File: src/rtl/control_unit_seq.sv
// control_unit_seq: multi-cycle control unit for the 8-bit CPU.
// Owns its FSM state, start handshake, memory wait-states/timeout, retire count.
// Ports: clk, reset (async, active-low), start, instr, zf, mem_ready in;
//        state, PC/addr/mem/ALU/regfile strobes, halt, fault, retired out.
module control_unit_seq #(
   parameter int DATA_W   = 8,
   parameter int OFFSET_W = 4,
   parameter int MAX_WAIT = 15,
   parameter int RETIRE_W = 16
) (
   input  logic                clk,
   input  logic                reset,
   input  logic                start,
   input  logic [DATA_W-1:0]   instr,
   input  logic                zf,
   input  logic                mem_ready,
   output logic [2:0]          state,
   output logic                pc_we,
   output logic                pc_sel,
   output logic                pc_jmp_sel,
   output logic [OFFSET_W-1:0] pc_offset,
   output logic                addr_sel,
   output logic [OFFSET_W-1:0] addr_offset,
   output logic                mem_sel,
   output logic                mem_we,
   output logic [2:0]          alu_opcode,
   output logic                alu_sel_a,
   output logic                alu_sel_b,
   output logic                alu_we,
   output logic                zf_we,
   output logic                ir_we,
   output logic                a_sel,
   output logic                a_we,
   output logic                b_sel,
   output logic                b_we,
   output logic                halt,
   output logic                fault,
   output logic [RETIRE_W-1:0] retired
);

   localparam int WAIT_W = (MAX_WAIT > 1) ? $clog2(MAX_WAIT + 1) : 1;

   typedef enum logic [2:0] {
      S_FETCH   = 3'b000,
      S_DECODE  = 3'b001,
      S_EXECUTE = 3'b010,
      S_MEMORY  = 3'b011,
      S_WB      = 3'b100,
      S_HALT    = 3'b101,
      S_IDLE    = 3'b110,
      S_ILLEGAL = 3'b111
   } state_t;

   state_t              r_state;
   state_t              w_next;
   logic                r_fault;
   logic [RETIRE_W-1:0] r_retired;
   logic [WAIT_W-1:0]   r_wait;
   logic [WAIT_W-1:0]   w_wait_next;
   logic [2:0]          w_op;
   logic [OFFSET_W-1:0] w_off;
   logic                w_timeout;
   logic                w_retire;
   logic                w_fault_set;
   logic                w_unused;

   assign w_op     = instr[DATA_W-1 -: 3];
   assign w_off    = instr[OFFSET_W-1:0];
   assign w_unused = ^instr;

   // A stalled access may sit at the limit for one more cycle; only a
   // still-low mem_ready in that cycle faults.
   assign w_timeout = (MAX_WAIT != 0) && !mem_ready &&
                      (r_wait == WAIT_W'(MAX_WAIT));

   assign state   = r_state;
   assign fault   = r_fault;
   assign retired = r_retired;

   always_comb begin
      w_next      = r_state;
      w_retire    = 1'b0;
      w_fault_set = 1'b0;
      pc_we       = 1'b0;
      pc_sel      = 1'b0;
      pc_jmp_sel  = 1'b0;
      pc_offset   = '0;
      addr_sel    = 1'b0;
      addr_offset = '0;
      mem_sel     = 1'b0;
      mem_we      = 1'b0;
      alu_opcode  = 3'b000;
      alu_sel_a   = 1'b0;
      alu_sel_b   = 1'b0;
      alu_we      = 1'b0;
      zf_we       = 1'b0;
      ir_we       = 1'b0;
      a_sel       = 1'b0;
      a_we        = 1'b0;
      b_sel       = 1'b0;
      b_we        = 1'b0;
      halt        = 1'b0;
      unique case (r_state)
         S_IDLE: begin
            if (start) w_next = S_FETCH;
         end
         S_FETCH: begin
            if (mem_ready) begin
               ir_we  = 1'b1;
               pc_we  = 1'b1;
               w_next = S_DECODE;
            end else if (w_timeout) begin
               w_next      = S_HALT;
               w_fault_set = 1'b1;
            end
         end
         S_DECODE: begin
            w_next = (w_op == 3'b111) ? S_HALT : S_EXECUTE;
         end
         S_EXECUTE: begin
            unique case (w_op)
               3'b000, 3'b001: begin
                  addr_sel    = 1'b1;
                  addr_offset = w_off;
                  w_next      = S_MEMORY;
               end
               3'b010, 3'b011: begin
                  alu_opcode = {2'b00, w_op[0]};
                  alu_we     = 1'b1;
                  zf_we      = 1'b1;
                  w_next     = S_WB;
               end
               3'b100, 3'b101: begin
                  if (!w_op[0] || zf) begin
                     pc_we     = 1'b1;
                     pc_sel    = 1'b1;
                     pc_offset = w_off;
                  end
                  w_next   = S_FETCH;
                  w_retire = 1'b1;
               end
               3'b110: begin
                  b_sel    = 1'b1;
                  b_we     = 1'b1;
                  w_next   = S_FETCH;
                  w_retire = 1'b1;
               end
               3'b111: begin
                  w_next = S_HALT;
               end
            endcase
         end
         S_MEMORY: begin
            addr_sel    = 1'b1;
            addr_offset = w_off;
            mem_sel     = 1'b1;
            mem_we      = (w_op != 3'b000);
            if (mem_ready) begin
               if (w_op == 3'b000) begin
                  w_next = S_WB;
               end else begin
                  w_next   = S_FETCH;
                  w_retire = 1'b1;
               end
            end else if (w_timeout) begin
               w_next      = S_HALT;
               w_fault_set = 1'b1;
            end
         end
         S_WB: begin
            a_we     = 1'b1;
            a_sel    = (w_op == 3'b000);
            w_next   = S_FETCH;
            w_retire = 1'b1;
         end
         S_HALT: begin
            halt = 1'b1;
         end
         S_ILLEGAL: begin
            w_next      = S_HALT;
            w_fault_set = 1'b1;
         end
      endcase
   end

   // Counter only runs while stalled in an access state; any move clears it.
   always_comb begin
      w_wait_next = '0;
      if ((r_state == S_FETCH || r_state == S_MEMORY) && w_next == r_state)
         w_wait_next = r_wait + WAIT_W'(1);
   end

   always_ff @(posedge clk or negedge reset) begin
      if (!reset) begin
         r_state   <= S_IDLE;
         r_fault   <= 1'b0;
         r_retired <= '0;
         r_wait    <= '0;
      end else begin
         r_state <= w_next;
         r_wait  <= w_wait_next;
         if (w_fault_set) r_fault <= 1'b1;
         if (w_retire) r_retired <= r_retired + RETIRE_W'(1);
      end
   end

endmodule

File: config.mk
export PLATFORM = ihp-sg13g2
export DESIGN_NAME = control_unit_seq
export DESIGN_NICKNAME = d
export VERILOG_FILES = /design/src/rtl/control_unit_seq.sv
export SDC_FILE = /design/constraint.sdc
export NUM_CORES = 1
export LEC_CHECK = 0
export BUFFER_PORTS_ARGS = -buffer_cell sg13g2_buf_2
export CAP_MARGIN = 40
export CORE_ASPECT_RATIO = 0.75
export CORE_UTILIZATION = 45
export DETAILED_ROUTE_END_ITERATION = 10
export PLACE_DENSITY = 0.79
export SYNTH_ARGS = -nofsm -noshare
export SYNTH_HDL_FRONTEND = slang
export SYNTH_SLANG_ARGS = --single-unit
File: constraint.sdc
create_clock -name clk -period 1.2 [get_ports clk]
set_clock_uncertainty 0.05 [all_clocks]
set_input_delay 0.12 -clock clk [delete_from_list [all_inputs] [get_ports clk]]
set_output_delay 0.12 -clock clk [all_outputs]
set_load 0.03 [all_outputs]
==> out/summary.txt <==
CP peak stage delay: 0.20 ns
Die H: 100 um
max-fanout violation count: 0
Fin. Hold Viols: 0
clock buffer depth: 2
CP Class: flip-flop to primary output
Layout Utilization: 67.2%
CP max FO: 6
CTS Buf Count: 5
RSZ-0062 raised after global routing: true
CP endpoint kind: primary output
DPL Wire Length: 4500 um
Crit path buffers/inverters: 2
cell family with most CP delay: simple AND/OR/NAND/NOR gates
Layout area overhead: 37.4%
Sink Count: 24
Clock Latency Late Sink: 0.19 ns
period utilization: 110%
Critical Path AT: 1.15 ns
CORE AREA: 0.00525 mm^2
Critical Path Start Type: flip-flop
pin count of the biggest net entering global routing: 9
Synth Register Bits: 24
routed len/inst: 23.6 um
failing checks: negative setup slack
CP max stage cell: nor3_2
Routed Antenna Nets: 0
gr ovfl total: 0
vias in the first global route: 1437
root buf cell: buf_4
FF-to-FF path depth: 7
Hold WC Path Type: input port to async pin
antenna cells: 0
WP data required: 1.03 ns
final RePlAce weighted congestion: 0.485
Yosys top cell by area: dfrbpq_1
via count: 1401
pre-CTS WS: -0.000234 ns
most frequent cell after synthesis: dfrbpq_1
layout cell share with drive strength beyond 1: 36.0%
Post-route DRC: 0
Worst Max-Slew Pin Slew: 0.268 ns
P per Cell Area: 879 mW/mm^2
Avg Cell Area, Syn: 14.9 um^2
Main synth FF type: dfrbpq_1
starting density of the core: 48.9%
Worst VDD drop: 12.2 mV
die extent in x: 122 um
Max Cap Violations: 0
post-synthesis cell area: 0.00257 mm^2
# hold bufs at CTS: 0
crit path cell chain: nand2b_2, buf_2, or2_1, nor3_2, and2_2, buf_8
share of the synthesized area in the top cell type: 45.8%
num ports: 60
Fmax: 0.759 GHz
Leakage: 0.132 uW
post-layout worst setup margin: -0.117 ns
Rel. slew slack: 89.3%
Buffers on Ports: 53
GRT Total Usage: 6.66%
endpoints failing setup: 12
top post-synthesis cells by area: dfrbpq_1, xnor2_1, nor2_1
status: finished with violations
initial drt markers: 78
TritonCTS clock tree: built
Commonest cells post-synth: dfrbpq_1, nor2_1, and2_1
Post-Syn Instances: 172
Seq/Total Area, Yosys: 45.8%
Ys Warns: 1
antenna violations before repair: 0
tap cells: 0
first-pass GRT wire length: 9000 um
die area: 0.0123 mm^2
Reg clk slew, reported paths: 0.05 ns
first drt pass iteration count: 4
WL final: 5980 um
Nets: 266
synth unique cells: 27
H-Tree Depth: 2
worst hold margin: 0.0731 ns
Crit. path cell count: 6
Final Slew Violations: 0
Vias/cell: 5.54
FP Rows: 16
post-layout min period: 1.32 ns
## layout by cell type (no fill, tap or decap), types with 2 or more instances in the layout
master,Yosys,final
inv_1,7,6
nor3_1,12,9
and4_1,2,2
buf_8,1,9
nand4_1,3,3
nor4_2,0,3
and2_2,1,4
nor2_1,22,19
buf_1,9,23
nand3_1,9,9
nor2_2,0,3
buf_4,0,8
a21oi_1,9,9
dfrbpq_2,0,5
tielo,1,5
dfrbpq_1,24,19
nand2b_1,6,4
buf_2,2,49
nand2_1,12,11
or2_1,3,3
nor3_2,1,4
nand2b_2,1,3
xor2_1,5,5
xnor2_1,12,12
and2_1,16,13
o21ai_1,6,6
## layer usage
metal | GRT usage, % | wire length [um]
Metal2 | 16.4 | 3350
Metal3 | 10.9 | 2510
Metal4 | 0 | 124
Metal5 | 0 | 0
## final cells by class
class	count	area, um^2
inverter	7	39.9
fill	270	1730
sequential	24	1180
multi-input combinational	128	1330
tie	5	36.3
clock buffer	7	87.1
timing repair buffer	82	853
## metrics by stage
stage / instance area [um^2] / std cells / total power, uW / TNS [ns]
after detailed placement: 3160 / 235 / 2590 / -0.000234
after global routing: 3530 / 253 / 3270 / -2.31
final: 3530 / 253 / 3100 / -0.754
after CTS: 3380 / 247 / 2980 / -0.462
after global placement: 3160 / 235 / 2570 / 0
after floorplan: 2650 / 176 / 2220 / 0
## final timing paths
path | slack (ns) | startpoint | endpoint
worst min-delay path | 0.07 | reset | retired[6]$_DFFE_PN0P_
min in group clk | 0.09 | mem_ready | state[0]$_DFF_PN0_
worst max register to register | -0.06 | state[1]$_DFF_PN1_ | retired[10]$_DFFE_PN0P_
worst min register to register | 0.23 | retired[4]$_DFFE_PN0P_ | retired[4]$_DFFE_PN0P_
worst max-delay path | -0.12 | state[1]$_DFF_PN1_ | pc_offset[3]
max in group asynchronous | 0.74 | reset | fault$_DFFE_PN0P_
## kinds of logic after synthesis
kind of cell | share of synthesized area [%]
AOI/OAI and AO/OA | 6.28
xor gates and xnor gates | 9.60
buffers and inverters | 5.65
DFF | 45.8
other | 0.282
and+or+nand+nor | 32.4
## where the power goes
group          switching [uW]  internal [uW]
logic                     780            533
clock network             169            172
registers                 106           1340
## registers in the layout, summed over array words and instances (netlist names)
name / count
fault: 1
retired: 16
state: 3
r_wait: 4
## what timing repair did
action,in CTS,in global routing
pin swaps,6,12
setup endpoints to repair,13,32
gates resized for setup,16,20
setup buffers,5,7
Note: power is estimated with default switching activity, not from simulation.
